<file path="src/rtl/spram_arb.sv">
// Two-requester round-robin arbiter in front of a single-port RAM, with a
// full-memory clear sweep after reset and on request.
module spram_arb #(
  parameter int              DW       = 4,
  parameter int              AW       = 4,
  parameter logic [DW-1:0]   INIT_VAL = '0
) (
  input  logic          clk,
  input  logic          rstn,
  input  logic          clr,
  input  logic          req0,
  input  logic          req1,
  input  logic          we0,
  input  logic          we1,
  input  logic [AW-1:0] addr0,
  input  logic [AW-1:0] addr1,
  input  logic [DW-1:0] wdata0,
  input  logic [DW-1:0] wdata1,
  output logic          gnt0,
  output logic          gnt1,
  output logic          rvalid0,
  output logic          rvalid1,
  output logic [DW-1:0] rdata,
  output logic          busy,
  output logic          mem_wen,
  output logic [AW-1:0] mem_addr,
  output logic [DW-1:0] mem_data,
  input  logic [DW-1:0] mem_q,
  output logic          state_dbg
);

  // Handshake: a requester holds req/we/addr/wdata stable until it sees its
  // gnt high; the access is issued to the RAM in that same cycle, and a read
  // returns one cycle later as rvalidX=1 with rdata valid.

  typedef enum logic {
    CLEAR = 1'b0,
    RUN   = 1'b1
  } state_t;

  state_t        state, state_nxt;
  logic [AW-1:0] cnt, cnt_nxt;
  logic          last, last_nxt;
  logic          pick0, pick1;

  // State register
  always_ff @(posedge clk or negedge rstn) begin
    if (!rstn) begin
      state   <= CLEAR;
      cnt     <= '0;
      last    <= 1'b1;
      rvalid0 <= 1'b0;
      rvalid1 <= 1'b0;
    end else begin
      state   <= state_nxt;
      cnt     <= cnt_nxt;
      last    <= last_nxt;
      rvalid0 <= gnt0 & ~we0;
      rvalid1 <= gnt1 & ~we1;
    end
  end

  // Next-state logic; clr only matters in RUN
  always_comb begin
    state_nxt = state;
    cnt_nxt   = cnt;
    last_nxt  = last;
    case (state)
      CLEAR: begin
        cnt_nxt = cnt + 1'b1;
        if (cnt == {AW{1'b1}}) state_nxt = RUN;
      end
      RUN: begin
        if (clr) begin
          state_nxt = CLEAR;
          cnt_nxt   = '0;
        end
      end
      default: state_nxt = CLEAR;
    endcase
    if (gnt0)      last_nxt = 1'b0;
    else if (gnt1) last_nxt = 1'b1;
  end

  // Output logic: on contention the requester not recorded in last wins
  always_comb begin
    pick0     = req0 & (~req1 | last);
    pick1     = req1 & (~req0 | ~last);
    gnt0      = 1'b0;
    gnt1      = 1'b0;
    busy      = 1'b0;
    mem_wen   = 1'b1;
    mem_addr  = '0;
    mem_data  = '0;
    if (state == CLEAR) begin
      busy     = 1'b1;
      mem_wen  = 1'b0;
      mem_addr = cnt;
      mem_data = INIT_VAL;
    end else if (!clr) begin
      gnt0 = pick0;
      gnt1 = pick1;
      if (pick0) begin
        mem_wen  = ~we0;
        mem_addr = addr0;
        mem_data = wdata0;
      end else if (pick1) begin
        mem_wen  = ~we1;
        mem_addr = addr1;
        mem_data = wdata1;
      end
    end
  end

  assign rdata     = mem_q;
  assign state_dbg = state;

endmodule

</file>
<file path="config.mk">
export PLATFORM = asap7
export DESIGN_NAME = spram_arb
export DESIGN_NICKNAME = d
export VERILOG_FILES = /design/src/rtl/spram_arb.sv
export SDC_FILE = /design/constraint.sdc
export NUM_CORES = 1
export LEC_CHECK = 0
export BUFFER_PORTS_ARGS = -buffer_cell BUFx2_ASAP7_75t_R
export CAP_MARGIN = 20
export CORE_MARGIN = 1.2
export CORE_UTILIZATION = 43
export CORNER = BC
export CTS_BUF_LIST = BUFx8_ASAP7_75t_R
export DETAILED_ROUTE_END_ITERATION = 7
export PLACE_DENSITY = 0.83
export SYNTH_ARGS = -nofsm -noshare
export SYNTH_HDL_FRONTEND = slang
export SYNTH_SLANG_ARGS = --single-unit
</file>
<file path="constraint.sdc">
# times in ps, capacitances in fF
create_clock -name clk -period 180 [get_ports clk]
set_input_delay 0 -clock clk [delete_from_list [all_inputs] [get_ports clk]]
set_output_delay 0 -clock clk [all_outputs]
set_load 1 [all_outputs]
</file>
* Word-level counts from Yosys, hierarchy flattened *
Index checks and enable logic that the tools add are counted.

storage, ports and cells
  flip-flop bits (word level) = 8
  input port bits = 27
  output and inout port bits = 19
  logic and storage cells = 45

operators by class
  $add $sub $neg = 1
  equality and inequality tests = 2
  mux-type cells = 24
  bitwise logic cells = 12
  reduce and logical (&&, ||, !) cells = 1

operator list
  operator                                       count
  2-to-1 mux 4 bit                               9
  2-to-1 mux 1 bit                               13
  case mux 4 bit (2 select lines)                1
  NOT 1 bit                                      6
  adder 4 x 1 -> 4 bit (second input constant)   1
  AND 1 bit                                      4
  equality test 4 bit (second input constant)    1
  inequality test 2 bit (second input constant)  1
  OR 1 bit                                       2
  case mux 1 bit (2 select lines)                1
  nonzero test 2 bit                             1

* Depth between registers and ports, before layout *
Gate-level depths: netlist (run 1).

  word-level depth = 7
  mapped depth = 4
  mapped depth without buffers = 3

* Worst setup path before layout (run 1) *
Ideal clock, no wire load.

  kind = register to output
  start = register state (netlist: state_dbg)
  end = output port mem_addr[0]
  data arrival time = 145.3 ps
  data required time = 180.0 ps
  setup slack = 34.7 ps
  cell stages (with the launch flop) = 5
  cells stage by stage = DFFASRHQNx1 -> NOR2x2 -> OA211x2 -> BUFx6f -> AO222x2

on the way
  cells in the longest elaborated chain, start to end = 1

ends and longest elaborated chain
  what                    line  RTL
  start, declared         41    state_t state, state_nxt;
  start signal, assigned  55    state <= state_nxt;
  2-to-1 mux 4 bit        95    if (state == CLEAR) begin
  end, declared           26    output logic [AW-1:0] mem_addr,

No other way between the ends.

* Worst setup path after layout (run 1) *
  start = register state (netlist: state_dbg)
  end = output port mem_addr[1]

The elaborated chain is that of the path after synthesis.

==> results.json, run 1 <==
{
  "yosysUniqueCellTypes": 23,
  "postRouteAntennaNets": 0,
  "netlist_area_um2": 7.95,
  "fin_nets": 142,
  "drt_pre_antenna_iters": 3,
  "row_count": 15,
  "path_clk_slew_ps": 7,
  "rsz0062_at_grt": "no",
  "synth_xor_area_share_pct": 2.02,
  "cts_tree": "done",
  "clock-sinks": 8,
  "ys.warnings.count": 1,
  "via_per_inst": 5.58,
  "p_per_area_mw_per_mm2": 38300,
  "clock_latency_ps": 31,
  "ys_ff_latch": 8,
  "vias": 798,
  "finalMaxSlewViolations": 0,
  "grt_usage_pct": 6.80,
  "root_buffer": "BUFx8",
  "crit_arrival_ps": 175,
  "clk_path_buf_depth": 2,
  "grt_pass1_wl_um": 378,
  "p_leak_nw": 6.56,
  "r2r-end": "state_dbg$_DFF_PN0_",
  "drt_iter0_markers": 18,
  "io_pins": 46,
  "synth_comb_area_leader": "compound AO/OA/AOI/OAI gates",
  "dp_hpwl_um": 183,
  "initial_utilization_pct": 46.6,
  "finalSetupViolations": 0,
  "place_area_um2": 11.3,
  "status": "complete, no violations",
  "gp_congestion": 0.511,
  "worstMarginPinSlew_ps": 33.3,
  "core_um2": 17.1,
  "reg2reg_setup_slack_ps": 42,
  "synth-simple-area-share_pct": 17.8,
  "n_antenna_cell": 0,
  "cts_buffers": 3,
  "timing.slew.headroom_pct": 89.6,
  "cp-end-kind": "primary output",
  "drc_errors": 0,
  "synth_compound_area_share_pct": 27.3,
  "synthArstFlopShare_pct": 100,
  "holdPathEnd": "rdata[1]",
  "synth-main-ff-cell": "DFFASRHQNx1",
  "wl_um": 224,
  "ys_seq_area_share_pct": 38.2,
  "hold_viol": 0,
  "critPathMaxFanout": 6,
  "wl_per_cell_um": 1.57,
  "r2r_cells": 4,
  "synth_adder_area_share_pct": 0,
  "finalCriticalPeriod_ps": 175,
  "whs_path_depth": 0,
  "fin_crit_sh_pct": 97.3,
  "min_from": "mem_q[1]",
  "avgSynthCellArea_um2": 0.130,
  "hold_path_class": "input pin to primary output",
  "drive_gt1_share_pct": 60.2,
  "htree_levels": 1,
  "reg2reg_from": "state_dbg$_DFF_PN0_",
  "die_area_um2": 44.9,
  "maxCapViolations": 0,
  "worst_setup_path_start_kind": "flip-flop",
  "grt_max_degree": 13,
  "vdd.ir_drop.worst_uv": 13900,
  "stdcell_area_um2": 12.7,
  "die_w_um": 6.70,
  "netlist_instances": 61,
  "grt_remaining_overflow": 0,
  "path_class": "flip-flop to primary output",
  "worstPathRequired_ps": 180,
  "io_buffers": 37,
  "areaGrowthSynthToFinish_pct": 59.6,
  "die_h_um": 6.70,
  "first_global_vias": 846,
  "fin_tns_setup_ps": 0,
  "max_freq_mhz": 5710,
  "finClkSkew_ps": 0.460
}
==> kinds of logic after synthesis <==
family | after synthesis
other cells | 1
simple gates | 15
flops | 8
buf+inv | 19
compound gates | 17
xor+xnor | 1
==> registers in the layout, summed over array words and instances (netlist names) <==
name,cells
cnt,4
last,1
rvalid0,1
rvalid1,1
state_dbg,1
==> worst max path at each step <==
stage / start / end / slack (ps) / cells past startpoint
final: state_dbg$_DFF_PN0_ / mem_addr[1] / 5 / 4
after global routing: state_dbg$_DFF_PN0_ / mem_addr[1] / 1 / 4
after CTS: state_dbg$_DFF_PN0_ / mem_addr[1] / 6 / 4
after detailed placement: state_dbg$_DFF_PN0_ / mem_addr[1] / 30 / 4
after global placement: state_dbg$_DFF_PN0_ / mem_addr[1] / 32 / 4
after floorplan: state_dbg$_DFF_PN0_ / mem_addr[0] / 35 / 4
==> cells in the final DEF (no fill, tap or decap), types with 3 or more instances in the layout <==
| cell | count |
|---|---|
| TIEHIx1 | 8 |
| AO32x1 | 5 |
| AO222x2 | 4 |
| INVx1 | 12 |
| AND2x2 | 5 |
| BUFx2 | 46 |
| AO21x1 | 3 |
| BUFx3 | 3 |
| DFFASRHQNx1 | 8 |
| BUFx8 | 3 |
==> cell usage after synthesis (2+ instances only) <==
cell type    number  area (um^2)
INVx1            12        0.525
BUFx2             5        0.365
NAND2x1           2        0.175
AO32x1            5        0.583
DFFASRHQNx1       8         3.03
AO222x2           4        0.700
AO21x1            3        0.262
AND2x2            5        0.437
OR3x1             2        0.175
OA21x2            2        0.204
==> per-stage QoR <==
| step | power, mW | worst slack (ps) | hold slack, ps | util [%] | cells |
|---|---|---|---|---|---|
| final | 0.486 | 4.90 | 0.0208 | 74.4 | 143 |
| after floorplan | 0.307 | 34.7 | -25.8 | - | 68 |
| after detailed placement | 0.379 | 30.3 | 0.0207 | 66.3 | 129 |
| after CTS | 0.488 | 5.72 | 0.0207 | 74.4 | 143 |
| after global placement | 0.376 | 32.1 | 0.0207 | 66.3 | 129 |
| after global routing | 0.506 | 0.985 | 0.0256 | 74.4 | 143 |
==> where the power goes <==
group / internal (mW) / switching, mW / total [mW]
registers: 0.101 / 0.0271 / 0.128
clock network: 0.0750 / 0.0234 / 0.0984
logic: 0.154 / 0.105 / 0.260
total: 0.331 / 0.156 / 0.486
==> final cells by class <==
class / count / area [um^2]
Clock buffer: 3 / 0.525
Fill cell: 112 / 4.37
Inverter: 12 / 0.525
Multi-Input combinational cell: 33 / 3.76
Sequential cell: 8 / 3.03
Tap cell: 30 / 0.875
Tie cell: 8 / 0.350
Timing Repair Buffer: 49 / 3.62
==> worst max-delay path: stages (launching register included) <==
cell,delay [ps]
DFFASRHQNx1,48
NOR2x2,13
OA211x2,35
AO222x2,32
BUFx2,14
==> what timing repair did <==
action | CTS | global route
hold buffers | 9 | 0
setup endpoints to repair | 6 | 0
hold endpoints to repair | 12 | 0
gates resized for setup | 1 | 0
setup buffers | 2 | 0
==> layer usage <==
metal | wire, um | GRT usage (%) | share of wire, %
M5 | 18 | 3.99 | 8.0
M2 | 71 | 11.7 | 32
M3 | 106 | 14.0 | 47
M4 | 27 | 3.88 | 12
M6 | 0 | 0 | 0
M7 | 0 | 0 | 0
No activity file was read; power rests on OpenSTA's default activity.
==> inputs of run 2 (changes only) <==
--- a/config.mk
+++ b/config.mk
@@ -13,6 +13,7 @@
 export CTS_BUF_LIST = BUFx8_ASAP7_75t_R
 export DETAILED_ROUTE_END_ITERATION = 7
 export PLACE_DENSITY = 0.83
+export SETUP_SLACK_MARGIN = 5.0
 export SYNTH_ARGS = -nofsm -noshare
 export SYNTH_HDL_FRONTEND = slang
 export SYNTH_SLANG_ARGS = --single-unit
==> constraint.sdc (replaced) <==
# times in ps, capacitances in fF
create_clock -name clk -period 180 [get_ports clk]
set_input_delay 0 -clock clk [delete_from_list [all_inputs] [get_ports clk]]
set_output_delay 0 -clock clk [all_outputs]
set_load 5 [all_outputs]
==> results.json, run 2 (synthesis gave the netlist of run 1 again) <==
{
  "crit_arrival_ps": 179,
  "hold_path_class": "input pin to primary output",
  "htree_levels": 1,
  "path_class": "flip-flop to primary output",
  "die_h_um": 6.70,
  "finalCriticalPeriod_ps": 179,
  "io_pins": 46,
  "finalPower_mw": 0.588,
  "finalSetupViolations": 0,
  "p_clk_share_pct": 16.9,
  "power_switching_mw": 0.221,
  "wl_um": 211,
  "switching_share_pct": 37.7,
  "fillCellCount": 87,
  "path_delay_family": "compound AO/OA/AOI/OAI gates",
  "io_buffers": 37,
  "worstMarginPinSlew_ps": 31.8,
  "grt_max_degree": 13,
  "crit_buf_inv": 1,
  "status": "complete, no violations",
  "root_buffer": "BUFx8",
  "maxCapViolations": 0,
  "path_clk_slew_ps": 8,
  "layout.cells.most_common": "BUFx2",
  "dp_slack_ps": 24.2,
  "grt_pass1_wl_um": 340,
  "min_from": "mem_q[1]",
  "drt_iter0_markers": 26,
  "core_um2": 17.1,
  "finalMaxSlewViolations": 0,
  "layout_common_cells": "BUFx2 (42), INVx1 (12), DFFASRHQNx1 (8), TIEHIx1 (8)",
  "reg2reg_setup_slack_ps": 41,
  "cts_buffers": 3,
  "fin_crit_sh_pct": 99.4,
  "reg2reg_from": "state_dbg$_DFF_PN0_",
  "clock_latency_ps": 31,
  "worst_setup_path_start_kind": "flip-flop",
  "grt_usage_pct": 6.10,
  "p_leak_nw": 6.90,
  "drive_gt1_share_pct": 60.2,
  "initial_utilization_pct": 46.6,
  "comb_power_share_pct": 61.2,
  "regMostFlops": "cnt",
  "finClkSkew_ps": 0.800,
  "hold_viol": 0,
  "rsz0062_at_grt": "yes",
  "worstPathRequired_ps": 180,
  "drc_errors": 0,
  "r2r-end": "state_dbg$_DFF_PN0_",
  "grt_remaining_overflow": 0,
  "largest_reg_flops": 4,
  "max_stage_delay_ps": 48,
  "setup_ws_ps": 0.998,
  "via_per_inst": 5.45,
  "areaGrowthSynthToFinish_pct": 63.3,
  "fin_nets": 142,
  "gp_congestion": 0.506,
  "cp-end-kind": "primary output",
  "path_cells": "NOR2x2 > OA211x2 > AO222x2 > BUFx6f",
  "vdd.ir_drop.worst_uv": 14400,
  "cts_tree": "done",
  "internal_power_mw": 0.367,
  "r2r_cells": 4,
  "postRouteAntennaNets": 0,
  "setup.worst_path.start": "state_dbg$_DFF_PN0_",
  "cp_slowest_cell": "DFFASRHQNx1",
  "hold_slack_ps": 0.103,
  "die_w_um": 6.70,
  "max_freq_mhz": 5590,
  "row_count": 15,
  "clk_path_buf_depth": 2,
  "timing.slew.headroom_pct": 90.1,
  "whs_path_depth": 0,
  "share_seq_of_total_power_pct": 21.8,
  "drt_pre_antenna_iters": 2,
  "holdPathEnd": "rdata[1]",
  "critPathMaxFanout": 6,
  "dp_hpwl_um": 174,
  "wl_per_cell_um": 1.48,
  "n_antenna_cell": 0,
  "first_global_vias": 803,
  "p_per_area_mw_per_mm2": 45300,
  "vias": 780,
  "utilization_pct": 76.1,
  "clock-sinks": 8,
  "die_area_um2": 44.9
}
run 2: changes by cell type in the layout (fill, tap and decap cells not counted):
cell	before	now
BUFx2	46	42
BUFx6f	0	4
run 2: worst max path at each step:
stage / depth (start not counted) / slack, ps / endpoint
floorplan: 4 / 6 / mem_addr[0]
detailed placement: 4 / 24 / mem_addr[1]
global route: 4 / -2 / mem_addr[2]
global placement: 4 / 27 / mem_addr[1]
finish: 4 / 1 / mem_addr[1]
CTS: 4 / 0.7 / mem_addr[1]
run 2: final cells by class:
| type | count | area, um^2 | share of cell area (%) |
|---|---|---|---|
| tap | 30 | 0.875 | 6.74 |
| timing repair buffer | 49 | 3.91 | 30.1 |
| inverter | 12 | 0.525 | 4.04 |
| tie | 8 | 0.350 | 2.70 |
| multi-input combinational | 33 | 3.76 | 29.0 |
| sequential | 8 | 3.03 | 23.4 |
| clock buffer | 3 | 0.525 | 4.04 |
run 2: layer usage:
| layer | track usage [%] | wire (um) |
|---|---|---|
| M2 | 10.1 | 64 |
| M3 | 12.2 | 100 |
| M4 | 4.85 | 34 |
| M5 | 3.09 | 11 |
| M6 | 0 | 0 |
| M7 | 0 | 0 |
run 2: power by group through the flow:
stage	Sequential (mW)	Combinational, mW	Clock (mW)
floorplan	0.131	0.238	0
CTS	0.128	0.349	0.100
detailed placement	0.128	0.309	0
finish	0.128	0.360	0.0995
global route	0.131	0.374	0.103
global placement	0.128	0.309	0
run 2: timing repair:
item	in CTS	in global routing
endpoints found under the setup margin	8	8
gates resized for setup	10	3
hold buffers	9	0
pin swaps	3	5
endpoints found under the hold margin	12	0
setup buffers	2	0
run 2: stage by stage:
step	std cells	area (um^2)	TNS (ps)
final	143	13.0	0
after global routing	143	13.0	-7.74
after CTS	143	12.9	0
after detailed placement	129	11.3	0
after global placement	129	11.3	0
after floorplan	68	8.25	0
==> inputs of run 3 (changes only) <==
--- a/config.mk
+++ b/config.mk
@@ -7,7 +7,7 @@
 export LEC_CHECK = 0
 export BUFFER_PORTS_ARGS = -buffer_cell BUFx2_ASAP7_75t_R
 export CAP_MARGIN = 20
-export CORE_MARGIN = 1.2
+export CORE_MARGIN = 1
 export CORE_UTILIZATION = 43
 export CORNER = BC
 export CTS_BUF_LIST = BUFx8_ASAP7_75t_R
==> results.json, run 3 (synthesis gave the netlist of run 1 again) <==
{
  "drive_gt1_share_pct": 60.5,
  "fin_crit_sh_pct": 98.1,
  "core_um2": 17.3,
  "worstMarginPinSlew_ps": 32.6,
  "cp.depth": 4,
  "m3_length_um": 84,
  "path_class": "flip-flop to primary output",
  "cts_tree": "done",
  "path_cells": "NOR2x2 > OA211x2 > AO222x2 > BUFx6f",
  "crit_buf_inv": 1,
  "areaGrowthSynthToFinish_pct": 65.7,
  "path_clk_slew_ps": 7,
  "critPathMaxFanout": 6,
  "grt_usage_pct": 6.70,
  "gp_congestion": 0.528,
  "initial_utilization_pct": 46.0,
  "grt_max_degree": 13,
  "max_stage_delay_ps": 47,
  "worst_setup_path_start_kind": "flip-flop",
  "die_h_um": 6.30,
  "drc_errors": 0,
  "timing.slew.headroom_pct": 89.8,
  "clock-sinks": 8,
  "first_global_vias": 818,
  "p_per_area_mw_per_mm2": 44600,
  "io_buffers": 37,
  "drt_pre_antenna_iters": 4,
  "finalMaxSlewViolations": 0,
  "cp_slowest_cell": "DFFASRHQNx1",
  "rsz0062_at_grt": "yes",
  "postRouteAntennaNets": 0,
  "via_per_inst": 5.44,
  "dp_hpwl_um": 168,
  "worstPathRequired_ps": 180,
  "grt_remaining_overflow": 0,
  "wirelength_m2_um": 64,
  "hold_viol": 0,
  "layout.cells.most_common": "BUFx2",
  "io_pins": 46,
  "finClkSkew_ps": 0.569,
  "whs_path_depth": 0,
  "dp_slack_ps": 23.5,
  "wl_m4_um": 39,
  "finalCriticalPeriod_ps": 177,
  "clock_latency_ps": 31,
  "clk_path_buf_depth": 2,
  "row_count": 15,
  "regMostFlops": "cnt",
  "max_freq_mhz": 5660,
  "htree_levels": 1,
  "wl_per_cell_um": 1.40,
  "r2r_cells": 4,
  "status": "complete, no violations",
  "min_from": "mem_q[1]",
  "drt_iter0_markers": 2,
  "die_area_um2": 39.7,
  "grt_pass1_wl_um": 340,
  "hold_path_class": "input pin to primary output",
  "finalPower_mw": 0.588,
  "layout_common_cells": "BUFx2 (42), INVx1 (12), DFFASRHQNx1 (8), TIEHIx1 (8)",
  "crit_arrival_ps": 177,
  "p_leak_nw": 7.07,
  "root_buffer": "BUFx8",
  "path_delay_family": "compound AO/OA/AOI/OAI gates",
  "cts_buffers": 3,
  "vdd.ir_drop.worst_uv": 17200,
  "finalSetupViolations": 0,
  "n_antenna_cell": 0,
  "reg2reg_from": "state_dbg$_DFF_PN0_",
  "die_w_um": 6.30,
  "wl_um": 202,
  "fin_nets": 143,
  "maxCapViolations": 0,
  "vias": 784,
  "setup.worst_path.start": "state_dbg$_DFF_PN0_",
  "setup_ws_ps": 3.38,
  "fin_tns_setup_ps": 0,
  "cp-end-kind": "primary output",
  "largest_reg_flops": 4
}
[run 3: changes by cell type in the layout (fill, tap and decap cells not counted), sizes merged]
cell | previous run | this run
BUF | 52 | 53
[run 3: worst register-to-register path: stages (launching register included)]
cell and delay, ps:
DFFASRHQNx1 47, BUFx3 24, INVx1 11, OR5x1 33, NAND2x1 10
[run 3: stage by stage]
stage	cells	util, %	hold WS [ps]	area, um^2
global placement	129	65.5	0.103	11.3
finish	144	76.2	0.101	13.2
CTS	143	74.3	0.103	12.8
global route	144	76.2	0.122	13.2
floorplan	68	-	-25.8	8.25
detailed placement	129	65.5	0.103	11.3
[run 3: path summary, 6_finish.rpt]
check / slack, ps / to
max: 3 / mem_addr[1]
max in group asynchronous: 158 / last$_DFFE_PN1P_
min reg2reg: 53 / state_dbg$_DFF_PN0_
max reg2reg: 42 / state_dbg$_DFF_PN0_
min: 0.1 / rdata[1]
min in group asynchronous: 2 / state_dbg$_DFF_PN0_
[run 3: area by class of cell]
cell class | count | area (um^2)
Inverter | 12 | 0.525
Sequential cell | 8 | 3.03
Clock buffer | 3 | 0.525
Tie cell | 8 | 0.350
Fill cell | 109 | 4.11
Multi-Input combinational cell | 33 | 3.86
Timing Repair Buffer | 50 | 3.99
Tap cell | 30 | 0.875
[run 3: power breakdown]
group          switching, mW  internal, mW  total (mW)
logic                  0.169         0.193       0.362
registers             0.0260         0.101       0.127
clock network         0.0234        0.0750      0.0984
total                  0.218         0.369       0.588
[run 3: repair_timing]
item | in CTS | in global routing
pin swaps | 2 | 4
endpoints found under the hold margin | 12 | 0
setup endpoints to repair | 8 | 4
setup buffers | 2 | 1
hold buffers | 9 | 0
resized for setup | 6 | 8
[run 3: layer usage]
| metal | GRT usage, % | share of wire [%] |
|---|---|---|
| M2 | 11.2 | 32 |
| M3 | 12.1 | 42 |
| M4 | 5.15 | 19 |
| M5 | 4.85 | 6.4 |
| M6 | 0 | 0 |
| M7 | 0 | 0 |
